**config.mk**
```make
export PLATFORM = ihp-sg13g2
export DESIGN_NAME = rr_handshake_arbiter
export DESIGN_NICKNAME = d
export VERILOG_FILES = /design/src/rtl/handshake_pkg.sv /design/src/rtl/rr_handshake_arbiter_pick.sv /design/src/rtl/rr_handshake_arbiter.sv
export SDC_FILE = /design/constraint.sdc
export NUM_CORES = 1
export LEC_CHECK = 0
export BUFFER_PORTS_ARGS = -buffer_cell sg13g2_buf_2
export CORE_AREA = 35 35 98 101
export DETAILED_ROUTE_END_ITERATION = 7
export DIE_AREA = 0 0 133 136
export PLACE_DENSITY = 0.72
export RECOVER_POWER = 50
export SLEW_MARGIN = 5
export SYNTH_ARGS = -nofsm -noshare
export SYNTH_HDL_FRONTEND = slang
export SYNTH_SLANG_ARGS = --single-unit
```
**constraint.sdc**
```tcl
create_clock -name clk -period 1.1 [get_ports clk]
set_input_delay 0.055 -clock clk [delete_from_list [all_inputs] [get_ports clk]]
set_output_delay 0.055 -clock clk [all_outputs]
set_load 0.02 [all_outputs]
```
**src/rtl/handshake_pkg.sv**
```systemverilog
// Shared definitions for the handshake fabric: index-width helpers and
// reset constants reused by every arbiter in the top level.
package handshake_pkg;

   localparam int unsigned PTR_RESET = 0;

   function automatic int unsigned clog2(input int unsigned n);
      int unsigned r;
      r = 0;
      while ((32'd1 << r) < n) r = r + 1;
      return r;
   endfunction

   // A single requester still needs a 1-bit index port.
   function automatic int unsigned src_width(input int unsigned n);
      int unsigned c;
      c = clog2(n);
      return (c < 1) ? 1 : c;
   endfunction

endpackage

```
**src/rtl/rr_handshake_arbiter_pick.sv**
```systemverilog
// Combinational round-robin picker: first requester at or after ptr,
// wrapping modulo N, as a one-hot grant plus its binary index.
module rr_pick
   import handshake_pkg::*;
#(
   parameter int unsigned N     = 4,
   parameter int unsigned SRC_W = 2
) (
   input  logic [N-1:0]     req,
   input  logic [SRC_W-1:0] ptr,
   output logic [N-1:0]     grant,
   output logic [SRC_W-1:0] idx,
   output logic             any
);

   logic found;

   // Outer loop walks search order; inner loop keeps every select constant.
   always_comb begin
      grant = '0;
      idx   = '0;
      found = 1'b0;
      for (int unsigned k = 0; k < N; k++) begin
         for (int unsigned i = 0; i < N; i++) begin
            if (!found && (i == (32'(ptr) + k) % N) && req[i]) begin
               found    = 1'b1;
               grant[i] = 1'b1;
               idx      = SRC_W'(i);
            end
         end
      end
      any = found;
   end

endmodule

```
**src/rtl/rr_handshake_arbiter.sv**
```systemverilog
// N-to-1 round-robin arbiter with a forward-registered ready/valid output
// stage; ready back to the masters is combinational from the slave ready.
module rr_handshake_arbiter
   import handshake_pkg::*;
#(
   parameter int unsigned N     = 4,
   parameter int unsigned WIDTH = 8
) (
   input  logic                      clk,
   input  logic                      rst,
   input  logic [N-1:0]              m_valid,
   input  logic [N*WIDTH-1:0]        m_data,
   output logic [N-1:0]              m_ready,
   output logic                      s_valid,
   output logic [WIDTH-1:0]          s_data,
   output logic [src_width(N)-1:0]   s_src,
   input  logic                      s_ready
);

   localparam int unsigned SRC_W = src_width(N);

   logic [SRC_W-1:0] ptr;
   logic [N-1:0]     grant;
   logic [SRC_W-1:0] g_idx;
   logic             any;
   logic             load;
   logic [WIDTH-1:0] g_data;

   rr_pick #(
      .N     (N),
      .SRC_W (SRC_W)
   ) u_pick (
      .req   (m_valid),
      .ptr   (ptr),
      .grant (grant),
      .idx   (g_idx),
      .any   (any)
   );

   assign load    = (~s_valid | s_ready) & any & ~rst;
   assign m_ready = load ? grant : '0;

   always_comb begin
      g_data = '0;
      for (int unsigned i = 0; i < N; i++) begin
         if (grant[i]) g_data = m_data[i*WIDTH +: WIDTH];
      end
   end

   // A load while draining overwrites the held word, keeping s_valid high.
   always_ff @(posedge clk) begin
      if (rst) begin
         s_valid <= 1'b0;
         s_data  <= '0;
         s_src   <= '0;
         ptr     <= SRC_W'(PTR_RESET);
      end else if (load) begin
         s_valid <= 1'b1;
         s_data  <= g_data;
         s_src   <= g_idx;
         ptr     <= (g_idx == SRC_W'(N - 1)) ? '0 : g_idx + SRC_W'(1);
      end else if (s_ready) begin
         s_valid <= 1'b0;
      end
   end

endmodule
```
======== Word-level counts from Yosys, hierarchy flattened ========
Index checks and enable logic that the tools add are counted.
cells by class
  multiplexer cells ....................... 54
  $add $sub $neg .......................... 4
  equality and inequality tests ........... 13
  reductions and logical operators ........ 51
  bitwise logic cells ..................... 5
operators by type and width
  kind                   number
  $logic_not A32 Y1      4
  $mux W1                34
  $mux W8                4
  $logic_and A1 B1 Y1    31
  $mux W2                15
  $eq A2 B2 Y1 const A   8
  $logic_not A1 Y1       15
  $eq A1 B2 Y1 const A   4
  $add A2 B1 Y2 const B  2
  $add A2 B2 Y2 const B  2
  $mux W4                1
  $and A1 B1 Y1          2
  $eq A2 B2 Y1 const B   1
  $not A1 Y1             2
  $reduce_bool A2 Y1     1
  $or A1 B1 Y1           1
word-level totals
  word-level logic and storage cells ...... 131
  bits in registers ....................... 13
  output and inout bits ................... 15

======== Logic depth before layout (Yosys ltp) ========
Gate-level depths: netlist (run 1).
  word-level depth ........................ 66
  depth in mapped cells ................... 7

======== By module ========
From an unflattened synthesis (run 1), not the netlist that was laid out.
second synthesis, totals
  cell total of the unflattened synthesis .. 131
  area total of the unflattened synthesis .. 1825.3 um2
modules (own cells, without submodules)
  module                instances  cells each  area an instance (um2)
  rr_handshake_arbiter  1          94          1476.9
  rr_pick               1          37          348.4

======== Worst setup path after synthesis (run 1) ========
Ideal clock, no wire load.
  path type ............................... register to register
  start ................................... register ptr[1]
  end ..................................... register s_data[0]
  setup time .............................. 0.128 ns
  period minus slack after synthesis ...... 1.078 ns
  setup slack ............................. 0.022 ns
  path buffers ............................ 1
  cell stages (with the launch flop) ...... 7
  data arrival time ....................... 0.949 ns
  data required time ...................... 0.972 ns
  cell sequence ........................... dfrbpq_1 -> buf_8 -> nand2b_1 -> a21oi_2 -> nor4_2 -> a221oi_1 -> o21ai_1
between the ends
  longest elaborated chain between the ends .. 65
ends and longest elaborated chain
  what                               RTL line                         source
  start: declaration                 rr_handshake_arbiter.sv:22       logic [SRC_W-1:0] ptr;
  start signal: assignment           rr_handshake_arbiter.sv:56       ptr <= SRC_W'(PTR_RESET);
  start signal: assignment           rr_handshake_arbiter.sv:61       ptr <= (g_idx == SRC_W'(N - 1)) ? '0 : g_idx + SRC_W'(1);
  $logic_not A32 Y1                  rr_handshake_arbiter_pick.sv:25  if (!found && (i == (32'(ptr) + k) % N) && req[i]) begin
  $logic_and A1 B1 Y1                rr_handshake_arbiter_pick.sv:25
  $mux W1                            rr_handshake_arbiter_pick.sv:25
  $logic_not A1 Y1                   rr_handshake_arbiter_pick.sv:25
  $logic_and A1 B1 Y1 (2 in series)  rr_handshake_arbiter_pick.sv:25
  $mux W1                            rr_handshake_arbiter_pick.sv:25
  $logic_not A1 Y1                   rr_handshake_arbiter_pick.sv:25
  $logic_and A1 B1 Y1 (2 in series)  rr_handshake_arbiter_pick.sv:25
  [44 not listed]                    -
  $mux W1                            rr_handshake_arbiter_pick.sv:25
  $logic_not A1 Y1                   rr_handshake_arbiter_pick.sv:25
  $logic_and A1 B1 Y1 (2 in series)  rr_handshake_arbiter_pick.sv:25
  $mux W1                            rr_handshake_arbiter_pick.sv:25
  $logic_not A1 Y1                   rr_handshake_arbiter_pick.sv:25
  $logic_and A1 B1 Y1 (2 in series)  rr_handshake_arbiter_pick.sv:25
  $mux W1                            rr_handshake_arbiter_pick.sv:25
  $and A1 B1 Y1 (2 in series)        rr_handshake_arbiter.sv:40       assign load = (~s_valid | s_ready) & any & ~rst;
  end signal: assignment             rr_handshake_arbiter.sv:59       s_data <= g_data;
  end: declaration                   rr_handshake_arbiter.sv:15       output logic [WIDTH-1:0] s_data,
Several ways; a longest one is shown, not always the timed one.
A chain may end at the register's enable or synchronous reset.

======== Worst setup path in the final report (run 1) ========
  start ................................... register ptr[1]
  end ..................................... output port m_ready[1]
between the ends
  longest elaborated chain between the ends .. 66
ends and longest elaborated chain
  what                               RTL line                         source
  $logic_not A32 Y1                  rr_handshake_arbiter_pick.sv:25
  $logic_and A1 B1 Y1                rr_handshake_arbiter_pick.sv:25
  $mux W1                            rr_handshake_arbiter_pick.sv:25
  $logic_not A1 Y1                   rr_handshake_arbiter_pick.sv:25
  $logic_and A1 B1 Y1 (2 in series)  rr_handshake_arbiter_pick.sv:25
  $mux W1                            rr_handshake_arbiter_pick.sv:25
  $logic_not A1 Y1                   rr_handshake_arbiter_pick.sv:25
  $logic_and A1 B1 Y1 (2 in series)  rr_handshake_arbiter_pick.sv:25
  [45 not listed]                    -
  $logic_not A1 Y1                   rr_handshake_arbiter_pick.sv:25
  $logic_and A1 B1 Y1 (2 in series)  rr_handshake_arbiter_pick.sv:25
  $mux W1                            rr_handshake_arbiter_pick.sv:25
  $logic_not A1 Y1                   rr_handshake_arbiter_pick.sv:25
  $logic_and A1 B1 Y1 (2 in series)  rr_handshake_arbiter_pick.sv:25
  $mux W1                            rr_handshake_arbiter_pick.sv:25
  $and A1 B1 Y1 (2 in series)        rr_handshake_arbiter.sv:40
  $mux W4 (*)                        rr_handshake_arbiter.sv:41       assign m_ready = load ? grant : '0;
  end: declaration                   rr_handshake_arbiter.sv:13       output logic [N-1:0] m_ready,
Every way passes the cells marked *; elsewhere a longest branch is shown, timed or not.

==> run summary, run 1 <==
hold buffers post-CTS: 0
H-tree Lvls: 1
P&R area growth vs syn: 55.9%
fin util: 0.652
placer congestion estimate: 0.523
DPL Wire Length: 4.92 mm
Period minus WS final: 1110 ps
drt pass-1 iters: 4
count of state elements after synthesis: 13
critical path launch point type: register
Final Hold Vio Count: 0
most frequent cell after synthesis: o21ai_1
Critical Path AT: 1060 ps
max-cap violations: 0
CTS tree: done
final worst slack: -12.8 ps
largest family of logic cells by synthesized area: compound AO/OA/AOI/OAI gates
Synth area leaders: dfrbpq_1, o21ai_1, a221oi_1, and3_1, and2_1
Yosys warnings: 1
Unique masters post-synth: 24
synthesized cell area: 1590 µm²
Total GRT Usage: 0.0425
Initial Utilization: 0.418
setup skew after layout: 11.0 ps
Slew Limit Fails: 0
worst min-delay path class: primary input to register
xor and xnor area share after synthesis: 0
initial DRC count: 58
crit end category: output pin
Post-Synthesis Cells: 105
simple-gate share of the synthesized area: 0.265
required time worst endpoint: 1040 ps
peak per-stage delay on the critical path: 230 ps
Synth area leader: dfrbpq_1
Power, Total: 0.00121 W
Least-Margin Pin Slew: 195 ps
die width: 133 µm
Max VDD drop: 6.72 mV
Setup TNS: -12.8 ps
Clock Pin Slew Worst Setup and Hold Paths: 90 ps
I/O pins: 54
worst rel slew slack: 0.922
mux cell area share after synthesis: 0
total congestion overflow: 0
pin count of the biggest net entering global routing: 9
power density over the cells: 490 nW/µm²
# Taps: 0
most frequent cells after synthesis: o21ai_1, dfrbpq_1, and2_1
row count: 16
worst-path cell with the longest stage delay: dfrbpq_2
Mapped Avg Cell Area: 15.2 µm²
failing checks: negative setup slack
DR WL/cell: 30.4 µm
sequential area share after synthesis: 0.400
Die Span Y: 136 µm
Fin Hold WS: 58.0 ps
status: finished with violations
Port Buf Inserts: 53
Compound-Gate Fraction of Synth Area: 0.274
initial antenna violation count: 0
final wirelength: 6.08 mm
first-pass GRT wire length: 8.27 mm
max-fanout violation count: 0
Die ar.: 18100 µm²
CTS buffer count: 3
CTS Buffer Depth: 2
RSZ-0062 raised after global routing: yes
Vias/cell: 5.73
final setup violating endpoints: 1
Max Fanout on Critical Path: 5
drt drc: 0
clock latency at the later pin of the worst-skew pair: 180 ps
f_max: 899 MHz
Antenna Nets Post-Route: 0
share of cells above drive strength 1: 0.330
CTS root buffer: buf_2
crit-path cells: a21o_1 -> a221oi_1 -> buf_2 -> and2_1 -> buf_8
final instance area: 2480 µm²
P_leak: 98.5 nW
vias: 1146
CP Class: register to output pin
area of the core: 3800 µm²
Antenna Cells: 0
# clock sinks: 13
Final period util: 1.01
DP Area: 2220 µm²
vias in the first global route: 1146
Primary FF master, synth: dfrbpq_1
nets: 240
Synth top area share: 0.400
==> sequential cells by signal, summed over array words and instances (netlist names) <==
| register | flops |
|---|---|
| s_src | 2 |
| s_valid | 1 |
| ptr | 2 |
| s_data | 8 |
==> placed cells by master (no fill, tap or decap), drive strengths merged, types with 3 or more instances in the layout <==
| cell type | instances |
|---|---|
| buf | 88 |
| a221oi | 9 |
| nor3 | 3 |
| and2 | 11 |
| nand2b | 4 |
| nor2 | 6 |
| and3 | 8 |
| a21oi | 5 |
| a22oi | 8 |
| o21ai | 15 |
| inv | 6 |
| dfrbpq | 13 |
| tiehi | 13 |
==> where the power goes <==
part	total, W	internal, W	switching (W)
Sequential	0.000718	0.000697	0.0000211
Clock	0.000162	0.0000579	0.000104
Combinational	0.000335	0.000159	0.000175
==> worst paths after layout <==
path	startpoint	endpoint	slack [ps]	depth (start not counted)
min	rst	s_valid	60	2
max reg2reg	ptr[1]	s_data[1]	0	8
min reg2reg	s_src[1]	s_src[1]	350	2
max	ptr[1]	m_ready[1]	-10	5
==> routing by layer <==
metal | routed length [µm] | up-vias | GRT usage | part of all wire
Metal3 | 2420 | 40 | 0.0629 | 0.40
Metal4 | 218 | 0 | 0.000761 | 0.036
Metal2 | 3440 | 528 | 0.112 | 0.57
Metal1 | - | 578 | - | -
Metal5 | 0 | - | 0 | 0
==> layout make-up <==
class                   count  area, µm²
clock buffers               3       27.2
clock inverters             1       5.44
fillers                   209       1320
inverters                   5       27.2
multi-input cells          80        862
flip-flops and latches     13        639
tie cells                  13       94.3
repair buffers             85        826
==> kinds of logic after synthesis <==
kind of cell / after synthesis
buffers and inverters: 11
flip-flops: 13
AND/OR/NAND/NOR: 41
AO/OA/AOI/OAI: 39
other: 1
==> per-stage QoR <==
step / cells / worst slack [ps]
after global routing: 200 / -70.8
final: 200 / -12.8
after detailed placement: 178 / 36.4
after floorplan: 117 / 22.4
after global placement: 178 / 69.2
after CTS: 192 / -7.95
==> worst max-delay path, delay by kind of cell (launching register included) <==
| kind | cells | cell delay [ps] |
|---|---|---|
| compound gates | 2 | 300 |
| flops | 1 | 230 |
| buf+inv | 2 | 230 |
| simple gates | 1 | 110 |
==> what timing repair did <==
action / CTS / global route
resized for setup: 7 / 8
setup buffers: 11 / 9
pin swaps: 1 / 11
gates cloned: 0 / 0
endpoints found under the setup margin: 7 / 12
Note: power is estimated with default switching activity, not from simulation.
==> inputs of run 2 (changes only) <==
--- a/config.mk
+++ b/config.mk
@@ -6,10 +6,13 @@
 export NUM_CORES = 1
 export LEC_CHECK = 0
 export BUFFER_PORTS_ARGS = -buffer_cell sg13g2_buf_2
-export CORE_AREA = 35 35 98 101
+export CELL_PAD_IN_SITES_DETAIL_PLACEMENT = 0
+export CELL_PAD_IN_SITES_GLOBAL_PLACEMENT = 2
+export CORE_ASPECT_RATIO = 0.9
+export CORE_MARGIN = 35
+export CORE_UTILIZATION = 27
 export DETAILED_ROUTE_END_ITERATION = 7
-export DIE_AREA = 0 0 133 136
-export PLACE_DENSITY = 0.72
+export PLACE_DENSITY_LB_ADDON = 0.1
 export RECOVER_POWER = 50
 export SLEW_MARGIN = 5
 export SYNTH_ARGS = -nofsm -noshare
==> run summary, run 2 (synthesis results as in run 1) <==
share of power burned in registers: 0.574
RSZ-0062 raised after global routing: yes
setup skew after layout: 5.02 ps
Max VDD drop: 4.28 mV
Initial Utilization: 0.290
status: finished clean
Least-Margin Pin Slew: 193 ps
required time worst endpoint: 1040 ps
CTS buffer count: 3
vias in the first global route: 1092
Slew Limit Fails: 0
row count: 18
Max Fanout on Critical Path: 7
max-fanout violation count: 0
Post-Place Worst Slack: -2.51 ps
Die Span Y: 143 µm
first-pass GRT wire length: 8.04 mm
Clock Power Share: 0.172
H-tree Lvls: 1
commonest non-fill, non-tap cell in the layout: buf_2
worst-path cell with the longest stage delay: dfrbpq_2
# clock sinks: 13
most flop-heavy register: s_data
CTS tree: done
Clock Pin Slew Worst Setup and Hold Paths: 60 ps
cell-internal power: 0.000959 W
DPL Wire Length: 4.90 mm
biggest regs: s_data: 8 flops, ptr: 2 flops, s_src: 2 flops
worst rel slew slack: 0.923
drt pass-1 iters: 4
power density over the cells: 517 nW/µm²
nets: 232
placer congestion estimate: 0.509
Antenna Cells: 0
Comb power frac: 0.254
DR WL/cell: 30.1 µm
Period minus WS final: 1100 ps
total congestion overflow: 0
peak per-stage delay on the critical path: 220 ps
Bufs and invs on worst path: 3
initial antenna violation count: 0
CP Class: register to output pin
crit end category: output pin
hold buffers post-CTS: 0
P&R area growth vs syn: 53.1%
f_max: 911 MHz
fin util: 0.444
Port Buf Inserts: 53
Final period util: 0.998
Antenna Nets Post-Route: 0
critical path launch point type: register
Total GRT Usage: 0.0354
cell mode on critical path: buf_8
worst min-delay path class: primary input to register
Critical Path AT: 1040 ps
final worst slack: 2.08 ps
max FFs per register: 8
initial DRC count: 59
P_leak: 202 nW
die width: 151 µm
sw power: 0.000300 W
CTS root buffer: buf_4
Final Hold Vio Count: 0
CTS Buffer Depth: 2
Die ar.: 21600 µm²
max-cap violations: 0
final wirelength: 5.78 mm
area of the core: 5490 µm²
CP top delay family: buffers and inverters
Sw Ratio: 0.238
# Taps: 0
filler cell count: 363
vias: 1019
pin count of the biggest net entering global routing: 9
clock latency at the later pin of the worst-skew pair: 180 ps
I/O pins: 54
drt drc: 0
share of cells above drive strength 1: 0.349
Vias/cell: 5.31
crit-path cells: a21o_1 -> a221oi_1 -> buf_2 -> buf_8 -> and2_1 -> buf_8
final setup violating endpoints: 0
most frequent cells in the layout: buf_2, buf_1, o21ai_1, tiehi, dfrbpq_1
==> run 2: changes by cell type in the layout (fill, tap and decap cells not counted) <==
| cell | previous run | this run |
|---|---|---|
| buf_8 | 7 | 6 |
| buf_4 | 1 | 5 |
| nor3_1 | 3 | 2 |
| buf_2 | 51 | 48 |
| nor3_2 | 0 | 1 |
| buf_1 | 29 | 21 |
==> run 2: path summary, 6_finish.rpt <==
kind / from / end / slack, ps / cells past startpoint
max: ptr[1] / m_ready[1] / 2 / 6
min: rst / s_valid / 50 / 2
max reg2reg: ptr[1] / s_data[6] / 30 / 7
min reg2reg: s_src[0] / s_src[0] / 340 / 2
==> run 2: layer usage <==
metal	vias to the layer above	track usage	routed length (µm)
Metal5	-	0	0
Metal4	0	0	10
Metal3	4	0.0570	2480
Metal2	455	0.0877	3290
Metal1	560	-	-
==> run 2: timing repair <==
action,in CTS,in global routing
setup buffers,3,5
setup endpoints to repair,10,12
resized for setup,8,5
pin swaps,1,2
gates cloned,0,0
==> run 2: through the flow <==
| step | instance area, µm² | setup TNS, ps | total power (W) | std cells | hold slack (ps) |
|---|---|---|---|---|---|
| 3_3_place_gp | 2260 | 0 | 0.00103 | 180 | 231 |
| 3_5_place_dp | 2260 | -2.87 | 0.00103 | 180 | 232 |
| 6_report | 2440 | 0 | 0.00126 | 192 | 45.2 |
| 2_1_floorplan | 1680 | 0 | 0.000884 | 117 | 179 |
| 4_1_cts | 2380 | 0 | 0.00127 | 187 | 47.2 |
| 5_1_grt | 2440 | -216 | 0.00132 | 192 | 57.0 |
==> run 2: layout make-up <==
type,instances,area (µm²),area share
clock buffers,3,43.5,0.0179
flip-flops and latches,13,639,0.262
clock inverters,1,5.44,0.00223
tie cells,13,94.3,0.0387
inverters,5,27.2,0.0112
multi-input cells,80,869,0.357
repair buffers,77,758,0.311
==> run 2: power groups by stage <==
stage | sequential, W | combinational, W | clock (W)
2_1_floorplan | 0.000752 | 0.000132 | 0
3_3_place_gp | 0.000728 | 0.000301 | 0
3_5_place_dp | 0.000730 | 0.000302 | 0
4_1_cts | 0.000723 | 0.000320 | 0.000225
5_1_grt | 0.000726 | 0.000350 | 0.000240
6_report | 0.000722 | 0.000320 | 0.000217
==> inputs of run 3 (changes only) <==
--- a/config.mk
+++ b/config.mk
@@ -12,7 +12,7 @@
 export CORE_MARGIN = 35
 export CORE_UTILIZATION = 27
 export DETAILED_ROUTE_END_ITERATION = 7
-export PLACE_DENSITY_LB_ADDON = 0.1
+export PLACE_DENSITY_LB_ADDON = 0.3
 export RECOVER_POWER = 50
 export SLEW_MARGIN = 5
 export SYNTH_ARGS = -nofsm -noshare
==> run summary, run 3 (synthesis results as in run 1) <==
Die Span Y: 143 µm
Die ar.: 21600 µm²
f_max: 937 MHz
Least-Margin Pin Slew: 211 ps
Max VDD drop: 5.24 mV
Critical Path End: s_data[1]
Sequential Area: 639 µm²
peak per-stage delay on the critical path: 220 ps
CTS buffer count: 3
Port Buf Inserts: 53
vias: 1045
area of the core: 5490 µm²
Bufs and invs on worst path: 2
# clock sinks: 13
drt pass-1 iters: 4
DPL Wire Length: 4.85 mm
most flop-heavy register: s_data
clock latency at the later pin of the worst-skew pair: 180 ps
RSZ-0062 raised after global routing: yes
final wirelength: 5.87 mm
worst r2r src: ptr[1]
Period minus WS final: 1070 ps
initial antenna violation count: 0
max FFs per register: 8
placed insts: 181
filler cell count: 361
vias in the first global route: 1162
Critical Path AT: 1120 ps
P_leak: 200 nW
Slew Limit Fails: 0
power density over the cells: 512 nW/µm²
H-tree Lvls: 1
Final period util: 0.971
most frequent cells in the layout: buf_2, buf_1, o21ai_1, tiehi, dfrbpq_1
total congestion overflow: 0
critical path launch point type: register
Clock Pin Slew Worst Setup and Hold Paths: 50 ps
setup skew after layout: 4.47 ps
die width: 151 µm
# Taps: 0
Post-Place Worst Slack: -6.38 ps
worst-path cell with the longest stage delay: dfrbpq_2
Worst Setup SP: ptr[1]
Final Hold Vio Count: 0
final worst slack: 32.3 ps
Initial Utilization: 0.290
final setup violating endpoints: 0
Layout Cells excl Fill: 195
Antenna Cells: 0
first-pass GRT wire length: 8.31 mm
Levels on crit path: 7
biggest regs: s_data: 8 flops, ptr: 2 flops, s_src: 2 flops
max-cap violations: 0
share of cells above drive strength 1: 0.354
nets: 235
crit-path cells: a21o_1 -> a221oi_1 -> buf_2 -> buf_2 -> and3_1 -> a221oi_1 -> o21ai_1
CTS tree: done
row count: 18
Vias/cell: 5.36
status: finished clean
Antenna Nets Post-Route: 0
Multi-input gate area: 871 µm²
CP Class: register to register
max-fanout violation count: 0
Worst R2R End: s_data[1]
worst min-delay path class: primary input to register
P&R area growth vs syn: 54.4%
required time worst endpoint: 1160 ps
CP top delay family: compound AO/OA/AOI/OAI gates
initial DRC count: 42
drt drc: 0
Max Fanout on Critical Path: 6
Total GRT Usage: 0.0365
crit end category: register
worst rel slew slack: 0.916
DR WL/cell: 30.1 µm
commonest non-fill, non-tap cell in the layout: buf_2
placer congestion estimate: 0.533
CTS Buffer Depth: 2
Worst R2R Setup Slack: 30 ps
pin count of the biggest net entering global routing: 9
Worst Reg-to-Reg Cells: 7
CTS root buffer: buf_4
I/O pins: 54
[run 3: cell count changes in the layout (fill, tap and decap cells not counted)]
cell    delta
buf_2      +2
buf_1      +2
and2_2     +1
and2_1     -1
buf_4      -1
[run 3: worst register-to-register path: stages (launching register included)]
cell,delay (ps)
dfrbpq_2,220
a21o_1,120
a221oi_1,150
buf_2,130
buf_2,90
and3_1,130
a221oi_1,40
o21ai_1,60
[run 3: cell type report]
class,instances,area share
clock inverters,1,0.00222
flip-flops and latches,13,0.260
inverters,5,0.0111
tie cells,13,0.0384
clock buffers,3,0.0177
repair buffers,80,0.316
multi-input cells,80,0.355
[run 3: what timing repair did]
action	4_1_cts	5_1_grt
hold buffers	0	0
pin swaps	3	4
setup buffers	9	1
setup endpoints to repair	10	13
resized for setup	4	11
[run 3: layer usage]
layer   global-route usage  vias to the layer above  wire length, µm
Metal4                   0                        0               34
Metal5                   0                        -                0
Metal3              0.0581                        7             2490
Metal2              0.0912                      473             3340
Metal1                   -                      565                -
[run 3: worst min-delay path by stage]
stage,from,end,slack [ps],cells past startpoint
floorplan,rst,m_ready[3],180,1
global placement,rst,s_valid,260,2
detailed placement,rst,s_valid,260,2
CTS,rst,s_valid,70,2
global route,rst,s_valid,80,2
finish,rst,s_valid,70,2
[run 3: through the flow]
stage / setup TNS, ps / total power [W] / utilization / hold WS [ps] / cell area [µm²]
2_1_floorplan: 0 / 0.000884 / - / 179 / 1680
3_3_place_gp: 0 / 0.00102 / 0.409 / 256 / 2240
3_5_place_dp: -6.38 / 0.00102 / 0.409 / 256 / 2240
4_1_cts: 0 / 0.00126 / 0.436 / 71.8 / 2390
5_1_grt: -145 / 0.00132 / 0.448 / 78.7 / 2460
6_report: 0 / 0.00126 / 0.448 / 67.0 / 2460
[run 3: report_power, final]
| part | switching (W) | internal (W) |
|---|---|---|
| Clock | 0.000115 | 0.000104 |
| Sequential | 0.0000195 | 0.000702 |
| Combinational | 0.000167 | 0.000151 |
| Total | 0.000301 | 0.000958 |
